## src/rtl/ram_port_arbiter.sv

```systemverilog
// ram_port_arbiter: shares one single-port RAM between requesters A and B using
// round-robin arbitration with a bounded burst, so neither side can starve the other.
module ram_port_arbiter #(
    parameter int SIZE_ADDR = 8,
    parameter int SIZE_DATA = 8,
    parameter int MAX_BURST = 4
) (
    input  logic                 i_clk,
    input  logic                 i_rst_n,
    input  logic                 i_a_req,
    input  logic                 i_a_we,
    input  logic [SIZE_ADDR-1:0] i_a_addr,
    input  logic [SIZE_DATA-1:0] i_a_wdata,
    output logic                 o_a_gnt,
    output logic                 o_a_rvalid,
    output logic [SIZE_DATA-1:0] o_a_rdata,
    input  logic                 i_b_req,
    input  logic                 i_b_we,
    input  logic [SIZE_ADDR-1:0] i_b_addr,
    input  logic [SIZE_DATA-1:0] i_b_wdata,
    output logic                 o_b_gnt,
    output logic                 o_b_rvalid,
    output logic [SIZE_DATA-1:0] o_b_rdata,
    output logic                 o_ram_rd_en,
    output logic                 o_ram_wr_en,
    output logic [SIZE_ADDR-1:0] o_ram_addr,
    output logic [SIZE_DATA-1:0] o_ram_wdata,
    input  logic [SIZE_DATA-1:0] i_ram_rdata
);
    localparam int CW = $clog2(MAX_BURST + 1);

    logic          last_q, last_d;  // 1 = B owned the most recent grant
    logic          run_valid_q, run_valid_d;
    logic [CW-1:0] run_cnt_q, run_cnt_d;
    logic          rvalid_a_q, rvalid_b_q;
    logic          pick_b, any_gnt, we;

    always_comb begin
        // On contention, stay with the current owner until its burst is used up.
        pick_b      = (run_valid_q && run_cnt_q < CW'(MAX_BURST)) ? last_q : ~last_q;
        o_a_gnt     = i_a_req & (~i_b_req | ~pick_b);
        o_b_gnt     = i_b_req & (~i_a_req | pick_b);
        any_gnt     = o_a_gnt | o_b_gnt;
        we          = o_b_gnt ? i_b_we : i_a_we;
        o_ram_wr_en = any_gnt & we;
        o_ram_rd_en = any_gnt & ~we;
        o_ram_addr  = o_b_gnt ? i_b_addr : o_a_gnt ? i_a_addr : '0;
        o_ram_wdata = o_b_gnt ? i_b_wdata : o_a_gnt ? i_a_wdata : '0;
        last_d      = any_gnt ? o_b_gnt : last_q;
        run_valid_d = any_gnt;
        run_cnt_d   = !any_gnt ? '0 :
                      (run_valid_q && last_q == o_b_gnt) ?
                      (run_cnt_q == CW'(MAX_BURST) ? run_cnt_q : run_cnt_q + CW'(1)) :
                      CW'(1);
    end

    always_ff @(posedge i_clk or negedge i_rst_n) begin
        if (!i_rst_n) begin
            last_q      <= 1'b1;
            run_valid_q <= 1'b0;
            run_cnt_q   <= '0;
            rvalid_a_q  <= 1'b0;
            rvalid_b_q  <= 1'b0;
        end else begin
            last_q      <= last_d;
            run_valid_q <= run_valid_d;
            run_cnt_q   <= run_cnt_d;
            rvalid_a_q  <= o_a_gnt & ~i_a_we;
            rvalid_b_q  <= o_b_gnt & ~i_b_we;
        end
    end

    assign o_a_rvalid = rvalid_a_q;
    assign o_b_rvalid = rvalid_b_q;
    assign o_a_rdata  = i_ram_rdata;
    assign o_b_rdata  = i_ram_rdata;
endmodule

```

## config.mk

```make
export PLATFORM = ihp-sg13g2
export DESIGN_NAME = ram_port_arbiter
export DESIGN_NICKNAME = d
export VERILOG_FILES = /design/src/rtl/ram_port_arbiter.sv
export SDC_FILE = /design/constraint.sdc
export NUM_CORES = 1
export LEC_CHECK = 0
export BUFFER_PORTS_ARGS = -buffer_cell sg13g2_buf_2
export CORE_AREA = 20 20 83 86
export DETAILED_ROUTE_END_ITERATION = 10
export DIE_AREA = 0 0 103 106
export HOLD_SLACK_MARGIN = 0.02
export PLACE_DENSITY = 0.79
export SLEW_MARGIN = 40
export SYNTH_ARGS = -nofsm -noshare
export SYNTH_HDL_FRONTEND = slang
export SYNTH_SLANG_ARGS = --single-unit
```

## constraint.sdc

```tcl
create_clock -name i_clk -period 3.8 [get_ports i_clk]
set_input_delay 1.14 -clock i_clk [delete_from_list [all_inputs] [get_ports i_clk]]
set_output_delay 1.14 -clock i_clk [all_outputs]
set_load 0.05 [all_outputs]
```

# ---- After elaboration in Yosys (flattened, before gate mapping)
# Index checks and enable logic that the tools add are counted.
dict set report word_totals {
  out_inout_bits 38
  word_cells 37
  inputBits 46
  reg_bits 7
}
dict set report op_classes {
  n_lt_le_gt_ge 1
  bitwise_logic 16
  n_addsub 1
  n_eq_ne 3
  reduce_logical 2
  muxes 9
}
# operator count
set ops {}
lappend ops {{$mux 8} 4}
lappend ops {{$mux 3} 3}
lappend ops {{$not 1->1} 7}
lappend ops {{$and 1x1->1} 6}
lappend ops {{$add 3x1->3 const B} 1}
lappend ops {{$eq 3x3->1 const B} 1}
lappend ops {{$lt 3x3->1 const B} 1}
lappend ops {{$ne 3x3->1 const B} 1}
lappend ops {{$or 1x1->1} 3}
lappend ops {{$logic_and 1x1->1} 2}
lappend ops {{$mux 1} 2}
lappend ops {{$eq 1x1->1} 1}

# ---- Depth between registers and ports, before layout
# Gate-level depths: netlist (run 1).
dict set report depth {
  depth_word 9
  mapped_depth 5
  mapped_depth_nobuf 4
}

# ---- Least setup slack after synthesis (run 1)
# Ideal clock, no wire load.
dict set report synth_path {
  kind {input to output}
  start {in i_b_req}
  end {out o_ram_addr[0]}
  arrival_time_ps 1830
  path_stages 4
  n_path_buf 1
  path_slack_ps 830
  required_time_ps 2660
  path_cell_list {inv_1 o21ai_1 buf_8 mux2_1}
}
dict set report synth_between {
  elab_chain_len 5
  elab_cells_between_ends 6
  cone_classes {mux (2); bitwise (4)}
}
# element line
set synth_lines {}
lappend synth_lines {{start, declared} 17} ;# input logic i_b_req,
lappend synth_lines {{$not 1->1} 41} ;# o_a_gnt = i_a_req & (~i_b_req | ~pick_b);
lappend synth_lines {{$or 1x1->1} 41}
lappend synth_lines {{$and 1x1->1} 41}
lappend synth_lines {{$mux 8} 47} ;# o_ram_addr = o_b_gnt ? i_b_addr : o_a_gnt ? i_a_addr : '0;
lappend synth_lines {{$mux 8 (*)} 47}
lappend synth_lines {{end, declared} 26} ;# output logic [SIZE_ADDR-1:0] o_ram_addr,
# Every way passes the cells marked *; elsewhere a longest branch is shown, timed or not.

# ---- Final worst setup path (run 1)
dict set report layout_path {
  start {in i_b_req}
  end {out o_ram_wdata[0]}
}
dict set report layout_between {
  elab_chain_len 5
  elab_cells_between_ends 6
  cone_classes {mux (2); bitwise (4)}
}
# element line
set layout_lines {}
lappend layout_lines {{$not 1->1} 41}
lappend layout_lines {{$or 1x1->1} 41}
lappend layout_lines {{$and 1x1->1} 41}
lappend layout_lines {{$mux 8} 48} ;# o_ram_wdata = o_b_gnt ? i_b_wdata : o_a_gnt ? i_a_wdata : '0;
lappend layout_lines {{$mux 8 (*)} 48}
lappend layout_lines {{end, declared} 27} ;# output logic [SIZE_DATA-1:0] o_ram_wdata,
# Marks and branches as above.

==> reports/metrics.cfg, run 1 <==
[power]
p_total_mw=0.2708
p_seq_share_pct=42.8
intPower_mw=0.1779
p_per_area_mw_per_mm2=157.5
power_leakage_nw=138.0
p_sw_share_pct=34.25
combPwrFrac_pct=45.2
switching_power_mw=0.09275
vdd_drop_max_mv=0.5716
clkPwrFrac_pct=11.9

[detailed_routing]
wire_per_inst_um=26.43
first_pass_iters=4
viasPerCell=5.126
antenna_left=0
drt-total-wl_um=3780
drc=0
drt-initial-drc-count=56
vias=733

[yosys]
ys_types=19
yosys_warnings=1
seq_area_frac_synth_pct=26.66
synthCells=94
syn_nets=140
syn_avg_cell_area_um2=13.69
syn_area_mm2=0.001286
ys.flop_type=dfrbpq_1
ys_ff_latch=7

[grt]
grt.total_usage_pct=4.845
antenna_found_initial=0
grt_pass1_wl_um=5536
first_global_vias=789
overflow=0
grt_max_degree=9

[die]
taps=0
num_rows=16
die_x_um=103
initial_core_util_pct=34.09
fp.dieArea_mm2=0.01092
num_io_pins=84
die_height_um=106
core_area_mm2=0.003774

[clocking]
cts_resized=0
cts_tree=built
hold_buffers=0
clk_latency_ns=0.15
cts_root_buf=buf_2
cts_setup_buffers=0
cts_buffers=3
htree_levels=1
clock_sinks=7
clkTransAtPathRegs_ns=0.04
cts_buffer_depth=2

[critical_path]
arrival_ns=2.15
critPathLaunchType=input port
worst-path-buf-inv=4
end_kind=primary output
cp_max_fo=8
crit_chain=buf_2 > inv_1 > o21ai_1 > buf_1 > mux2_1 > buf_2
critPathMaxStageDelay_ns=0.27
critPathSlowestCell=buf_1
crit_top_cell=buf_2
cp.required_ns=2.66
cp_top_family=buffers and inverters
critPathKind=input port to primary output

[timing]
clock.fmax_mhz=304.1
fin_crit_ns=3.289
fin_crit_sh_pct=86.54
skew_ns=0.0003406
drv_fanout=0
rsz0062_at_grt=no
final_hold_viol_count=0
setup_viol=0
slew_headroom_pct=88.32
tightest_slew_ns=0.2929
slew_violations=0
finalSetupTns_ns=0

[run_status]
status=completed

[cells_and_area]
final_nets=190
drive_gt1_share_pct=44.76
nFillCells=242
area_growth_pct=33.71
diodes=0

[placed_design]
io_buffers=59
place_congestion=0.6342
place_hpwl_um=3340

[job]
maxCapViolCount=0

[hold_path]
min_path_type=flop to flop

## registers in the layout, indices dropped and copies added (netlist names)
name / count
run_cnt_q: 3
o_a_rvalid: 1
run_valid_q: 1
o_b_rvalid: 1
last_q: 1
## metal layers
layer / up-vias / global-route usage [%] / routed length (um)
Metal1: 391 / - / -
Metal2: 323 / 11.95 / 2047
Metal3: 19 / 7.768 / 1678
Metal4: 0 / 0.3218 / 54
Metal5: - / 0 / 0
## layout make-up
class / instances / area [um2] / area share, %
clock inverter: 1 / 5.443 / 0.3165
multi-input combinational: 61 / 733.0 / 42.62
sequential: 7 / 342.9 / 19.94
clock buffer: 3 / 27.22 / 1.582
inverter: 6 / 32.66 / 1.899
timing repair buffer: 65 / 578.8 / 33.65
## cells in the final DEF (no fill, tap or decap), drive strengths merged
cell type  count
or2            1
nand3          4
a21oi          2
inv            7
xor2           1
o21ai          3
buf           68
nand2          4
a221oi         1
nand2b         2
and2          19
mux2          18
dfrbpq         7
nor2b          2
xnor2          2
nor2           2
## power groups by stage
stage | clock, mW | combinational, mW | sequential, mW
2_1_floorplan | 0 | 0.104 | 0.118
3_3_place_gp | 0 | 0.120 | 0.116
3_5_place_dp | 0 | 0.123 | 0.117
4_1_cts | 0.0334 | 0.123 | 0.116
5_1_grt | 0.0369 | 0.129 | 0.117
6_report | 0.0323 | 0.122 | 0.116
## metrics by stage
step | hold slack, ns | cells | setup slack [ns] | cell area (um2) | utilization [%]
detailed placement | 0.3477 | 139 | 0.5141 | 1687 | 44.71
CTS | 0.3610 | 143 | 0.5160 | 1720 | 45.58
floorplan | 0.3251 | 94 | 0.8300 | 1286 | -
global placement | 0.3396 | 139 | 0.5748 | 1687 | 44.71
global route | 0.3778 | 143 | 0.4400 | 1720 | 45.58
finish | 0.3553 | 143 | 0.5114 | 1720 | 45.58
## path summary, 6_finish.rpt
kind / start / endpoint / slack (ns) / cells after the start
worst max-delay path: i_b_req / o_ram_wdata[0] / 0.51 / 6
max in group asynchronous: i_rst_n / o_a_rvalid / 2.55 / 1
worst min register to register: run_cnt_q[1] / run_cnt_q[1] / 0.36 / 2
worst max register to register: run_cnt_q[2] / o_a_rvalid / 2.73 / 5
worst min-delay path: run_cnt_q[1] / run_cnt_q[1] / 0.36 / 2
min in group asynchronous: i_rst_n / run_cnt_q[1] / 1.23 / 1
## cells in the mapped netlist (2+ instances only)
cell | number | area, um2
and2_1 | 19 | 172.4
mux2_1 | 17 | 308.4
inv_1 | 6 | 32.66
nand2_1 | 4 | 29.03
nor2_1 | 2 | 14.52
buf_1 | 18 | 130.6
buf_8 | 2 | 47.17
xnor2_1 | 2 | 29.03
nand2b_1 | 2 | 18.14
dfrbpq_1 | 7 | 342.9
a21oi_1 | 2 | 18.14
o21ai_1 | 3 | 27.22
nand3_1 | 4 | 36.29
## worst min-delay path, delay by kind of cell (launching register included)
family,cells,cell delay [ns]
xor gates and xnor gates,1,0.06
DFF,1,0.20
and+or+nand+nor,1,0.07
## cells by family (layout without fill, tap and decap cells)
kind of cell              Yosys count  after routing  share of synthesized area (%)
AOI/OAI and AO/OA                   6              6                          4.654
xor gates and xnor gates            3              3                          3.385
buffers and inverters              26             75                          16.36
DFF                                 7              7                          26.66
muxes                              18             18                          25.53
and+or+nand+nor                    34             34                          23.41
No activity file was read; power rests on OpenSTA's default activity.
==> inputs of run 2 (changes only) <==
--- a/config.mk
+++ b/config.mk
@@ -6,11 +6,14 @@
 export NUM_CORES = 1
 export LEC_CHECK = 0
 export BUFFER_PORTS_ARGS = -buffer_cell sg13g2_buf_2
-export CORE_AREA = 20 20 83 86
+export CELL_PAD_IN_SITES_DETAIL_PLACEMENT = 0
+export CELL_PAD_IN_SITES_GLOBAL_PLACEMENT = 1
+export CORE_MARGIN = 20
+export CORE_UTILIZATION = 27
 export DETAILED_ROUTE_END_ITERATION = 10
-export DIE_AREA = 0 0 103 106
+export GPL_ROUTABILITY_DRIVEN = 0
 export HOLD_SLACK_MARGIN = 0.02
-export PLACE_DENSITY = 0.79
+export PLACE_DENSITY = 0.93
 export SLEW_MARGIN = 40
 export SYNTH_ARGS = -nofsm -noshare
 export SYNTH_HDL_FRONTEND = slang
==> run 2 against run 1 <==
Sequential power barely moved. Largest cell class unchanged. Final cell count fell by 0.70%. Largest power group unchanged. Sequential share of layout area rose by 0.063 points. Non-clock buffer count fell by 1. Wire length fell by 0.53%. Critical path type unchanged. Worst hold slack improved by 0.013 ns.
==> reports/metrics.cfg, run 2 (synthesis gave the netlist of run 1 again) <==
[critical_path]
crit_top_cell=buf_2
arrival_ns=2.25
critPathMaxStageDelay_ns=0.32
crit_chain=buf_2 > inv_1 > o21ai_1 > buf_1 > mux2_1 > buf_2
end_kind=primary output
rrSetupSlack_ns=2.82
cp_max_fo=8
critPathLaunchType=input port
critPathKind=input port to primary output
cp_top_family=buffers and inverters
critPathSlowestCell=o21ai_1
worst-path-buf-inv=4
cp.required_ns=2.66

[clocking]
clock_sinks=7
cts_root_buf=buf_2
cts_buffer_depth=2
htree_levels=1
cts_resized=0
cts_setup_buffers=0
hold_buffers=0
clk_latency_ns=0.15
cts_buffers=3
cts_tree=built
clkTransAtPathRegs_ns=0.05

[hold_path]
min_path_type=flop to flop

[detailed_routing]
drt-initial-drc-count=42
first_pass_iters=3
top_layer=Metal4
route.metal3.wl_um=1653
wire_per_inst_um=26.48
drc=0
viasPerCell=5.113
antenna_left=0
drt-total-wl_um=3760
vias=726
dr_wl_metal4_um=52
wl_metal2_um=2055

[timing]
clock.fmax_mhz=295.2
finalSetupTns_ns=0
rsz0062_at_grt=no
drv_fanout=0
slew_violations=0
setup_viol=0
skew_ns=0.004900
tightest_slew_ns=0.3783
slew_headroom_pct=84.91
fin_crit_ns=3.387
fin_crit_sh_pct=89.14
final_hold_viol_count=0

[grt]
first_global_vias=791
grt_max_degree=9
grt_pass1_wl_um=5464
antenna_found_initial=0
grt.total_usage_pct=4.300
overflow=0

[die]
num_io_pins=84
fp.dieArea_mm2=0.01189
initial_core_util_pct=29.16
die_height_um=109.0
num_rows=17
die_x_um=109.0
core_area_mm2=0.004411
taps=0

[cells_and_area]
final_nets=189
final_common_cell=buf_2
largest_register=run_cnt_q
nFillCells=291
drive_gt1_share_pct=45.77
layout_common_cells=63 x buf_2, 19 x and2_1, 17 x mux2_1
largest_reg_flops=3
fin_area_mm2=0.001715
diodes=0
area_growth_pct=33.29

[placed_design]
place_hpwl_um=3339
dpl_cell_area_mm2=0.001682
io_buffers=59

[power]
vdd_drop_max_mv=0.7190
power_leakage_nw=178.7
p_per_area_mw_per_mm2=158.7

[job]
maxCapViolCount=0

[run_status]
status=completed

## run 2: final timing paths
check,from,end,depth (start not counted)
setup / recovery,i_b_req,o_ram_addr[6],6
hold / removal,run_cnt_q[1],run_cnt_q[1],2
setup reg to reg,run_cnt_q[2],last_q,4
hold reg to reg,run_cnt_q[1],run_cnt_q[1],2
max in group asynchronous,i_rst_n,last_q,1
min in group asynchronous,i_rst_n,run_cnt_q[2],1
## run 2: through the flow
step	total power [mW]	worst slack [ns]	hold slack (ns)	util (%)	std cells
2_1_floorplan	0.2216	0.8300	0.3251	-	94
3_3_place_gp	0.2366	0.4813	0.3377	38.13	138
3_5_place_dp	0.2396	0.4083	0.3550	38.13	138
4_1_cts	0.2730	0.4068	0.3686	38.87	142
5_1_grt	0.2830	0.3289	0.3802	38.87	142
6_report	0.2722	0.4127	0.3688	38.87	142
## run 2: worst register-to-register path: stages, from the launching register on
cell and delay, ns:
dfrbpq_1 0.27, nor2b_2 0.06, xnor2_1 0.11, o21ai_1 0.33, o21ai_1 0.09
## run 2: where the power goes
group / internal [mW] / switching [mW]
clock: 0.0164 / 0.0172
sequential: 0.110 / 0.00576
combinational: 0.0516 / 0.0712
## run 2: area by class of cell
type / instances / area [um2] / share of cell area, %
clock buffer: 3 / 27.22 / 1.587
clock inverter: 1 / 5.443 / 0.3175
inverter: 6 / 32.66 / 1.905
multi-input combinational: 61 / 733.0 / 42.75
sequential: 7 / 342.9 / 20.00
timing repair buffer: 64 / 573.4 / 33.44
## run 2: metal layers
layer | up-vias | GRT usage, %
Metal5 | - | 0
Metal4 | 0 | 0.1207
Metal3 | 13 | 6.811
Metal2 | 325 | 10.78
Metal1 | 388 | -
==> inputs of run 3 (changes only) <==
--- a/config.mk
+++ b/config.mk
@@ -12,6 +12,7 @@
 export CORE_UTILIZATION = 27
 export DETAILED_ROUTE_END_ITERATION = 10
 export GPL_ROUTABILITY_DRIVEN = 0
+export GPL_TIMING_DRIVEN = 0
 export HOLD_SLACK_MARGIN = 0.02
 export PLACE_DENSITY = 0.93
 export SLEW_MARGIN = 40
==> run 3 against run 2 <==
Non-clock buffer count increased by 35. Setup slack improved by 0.028 ns. Final area increased by 18%. Fmax increased by 0.82%. First-iteration DRC count increased by 48%. Combinational power increased by 24%. Clock power increased by 2%. Register-to-register slack got worse by 0.02 ns.
==> reports/metrics.cfg, run 3 (synthesis gave the netlist of run 1 again) <==
[run_status]
status=completed

[critical_path]
arrival_ns=2.22
critPathKind=input port to primary output
critPathMaxStageDelay_ns=0.25
crit_top_cell=buf_2
cp.required_ns=2.66
crit_start=i_b_req
worstReg2RegStart=run_cnt_q[2]
cp_max_fo=8
critPathLaunchType=input port
critPathSlowestCell=o21ai_1
cp_top_family=buffers and inverters
end_kind=primary output
worst-path-buf-inv=5
crit_chain=buf_2 > inv_1 > o21ai_1 > buf_8 > buf_1 > mux2_1 > buf_2

[detailed_routing]
viasPerCell=4.542
route.metal3.wl_um=2123
antenna_left=0
first_pass_iters=4
dr_wl_metal4_um=12
wl_metal2_um=2468
drt-initial-drc-count=62
wire_per_inst_um=26.01
drc=0
drt-total-wl_um=4603
vias=804

[die]
num_rows=17
die_x_um=109.0
initial_core_util_pct=29.16
num_io_pins=84
core_area_mm2=0.004411
die_height_um=109.0
fp.dieArea_mm2=0.01189
taps=0

[power]
vdd_drop_max_mv=0.7604
power_leakage_nw=163.4
p_per_area_mw_per_mm2=149.2
p_total_mw=0.3027

[placed_design]
io_buffers=75
place_hpwl_um=4141
place_inst=173

[clocking]
hold_buffers=0
cts_buffer_depth=2
cts_root_buf=buf_2
cts_buffers=3
cts_tree=built
clkTransAtPathRegs_ns=0.05
htree_levels=1
cts_setup_buffers=0
clock_sinks=7
clk_latency_ns=0.16
cts_resized=0

[hold_path]
min_path_type=flop to flop
hp-start=run_cnt_q[1]

[timing]
skew_ns=0.007479
clock.fmax_mhz=297.6
rsz0062_at_grt=no
finalSetupTns_ns=0
drv_fanout=0
tightest_slew_ns=0.2757
setup_viol=0
slew_headroom_pct=89.01
fin_crit_sh_pct=88.41
final_hold_viol_count=0
fin_crit_ns=3.360
slew_violations=0

[grt]
antenna_found_initial=0
first_global_vias=869
grt_pass1_wl_um=6465
grt_max_degree=9
grt.total_usage_pct=5.134
overflow=0

[cells_and_area]
area_growth_pct=57.69
layout_common_cells=78 x buf_2, 22 x buf_1, 19 x and2_1
nFillCells=277
finalNonFillerCells=177
largest_register=run_cnt_q
largest_reg_flops=3
diodes=0
final_nets=224
final_util_pct=45.99
drive_gt1_share_pct=46.33
final_common_cell=buf_2

[job]
maxCapViolCount=0

## run 3: cell count changes in the layout (fill, tap and decap cells not counted), sizes merged
cell  delta
buf     +35
## run 3: final timing paths
check	to	slack [ns]	cells after the start
hold reg to reg	run_cnt_q[1]	0.37	2
hold / removal	run_cnt_q[1]	0.37	2
min in group asynchronous	run_cnt_q[1]	1.22	1
max in group asynchronous	o_a_rvalid	2.55	1
setup reg to reg	last_q	2.80	5
setup / recovery	o_ram_addr[4]	0.44	7
## run 3: where the power goes
part	switching [mW]	total, mW	internal [mW]
Sequential	0.00573	0.116	0.110
Combinational	0.0900	0.153	0.0627
Clock	0.0178	0.0343	0.0164
## run 3: metal layers
metal,track usage [%],vias up,part of all wire (%)
Metal5,0,-,0
Metal4,0,0,0.26
Metal3,8.418,4,46
Metal2,12.63,342,54
Metal1,-,458,-
## run 3: area by class of cell
class,instances,area (um2),share of cell area (%)
clock buffer,3,27.22,1.342
timing repair buffer,79,709.4,34.97
buffer,20,177.8,8.766
inverter,6,32.66,1.610
multi-input combinational,61,733.0,36.14
clock inverter,1,5.443,0.2683
sequential,7,342.9,16.91
## run 3: stage by stage
| stage | hold WS (ns) | setup WS, ns | instance area (um2) |
|---|---|---|---|
| detailed placement | 0.3546 | 0.4142 | 1996 |
| CTS | 0.3767 | 0.4192 | 2029 |
| finish | 0.3711 | 0.4403 | 2029 |
| global placement | 0.3363 | 0.6437 | 1967 |
| global route | 0.3905 | 0.3508 | 2029 |
| floorplan | 0.3251 | 0.8300 | 1286 |
## run 3: worst min-delay path, cell delays in order, from the launching register on
cell and delay, ns:
dfrbpq_1 0.21, xor2_1 0.07, and2_1 0.07
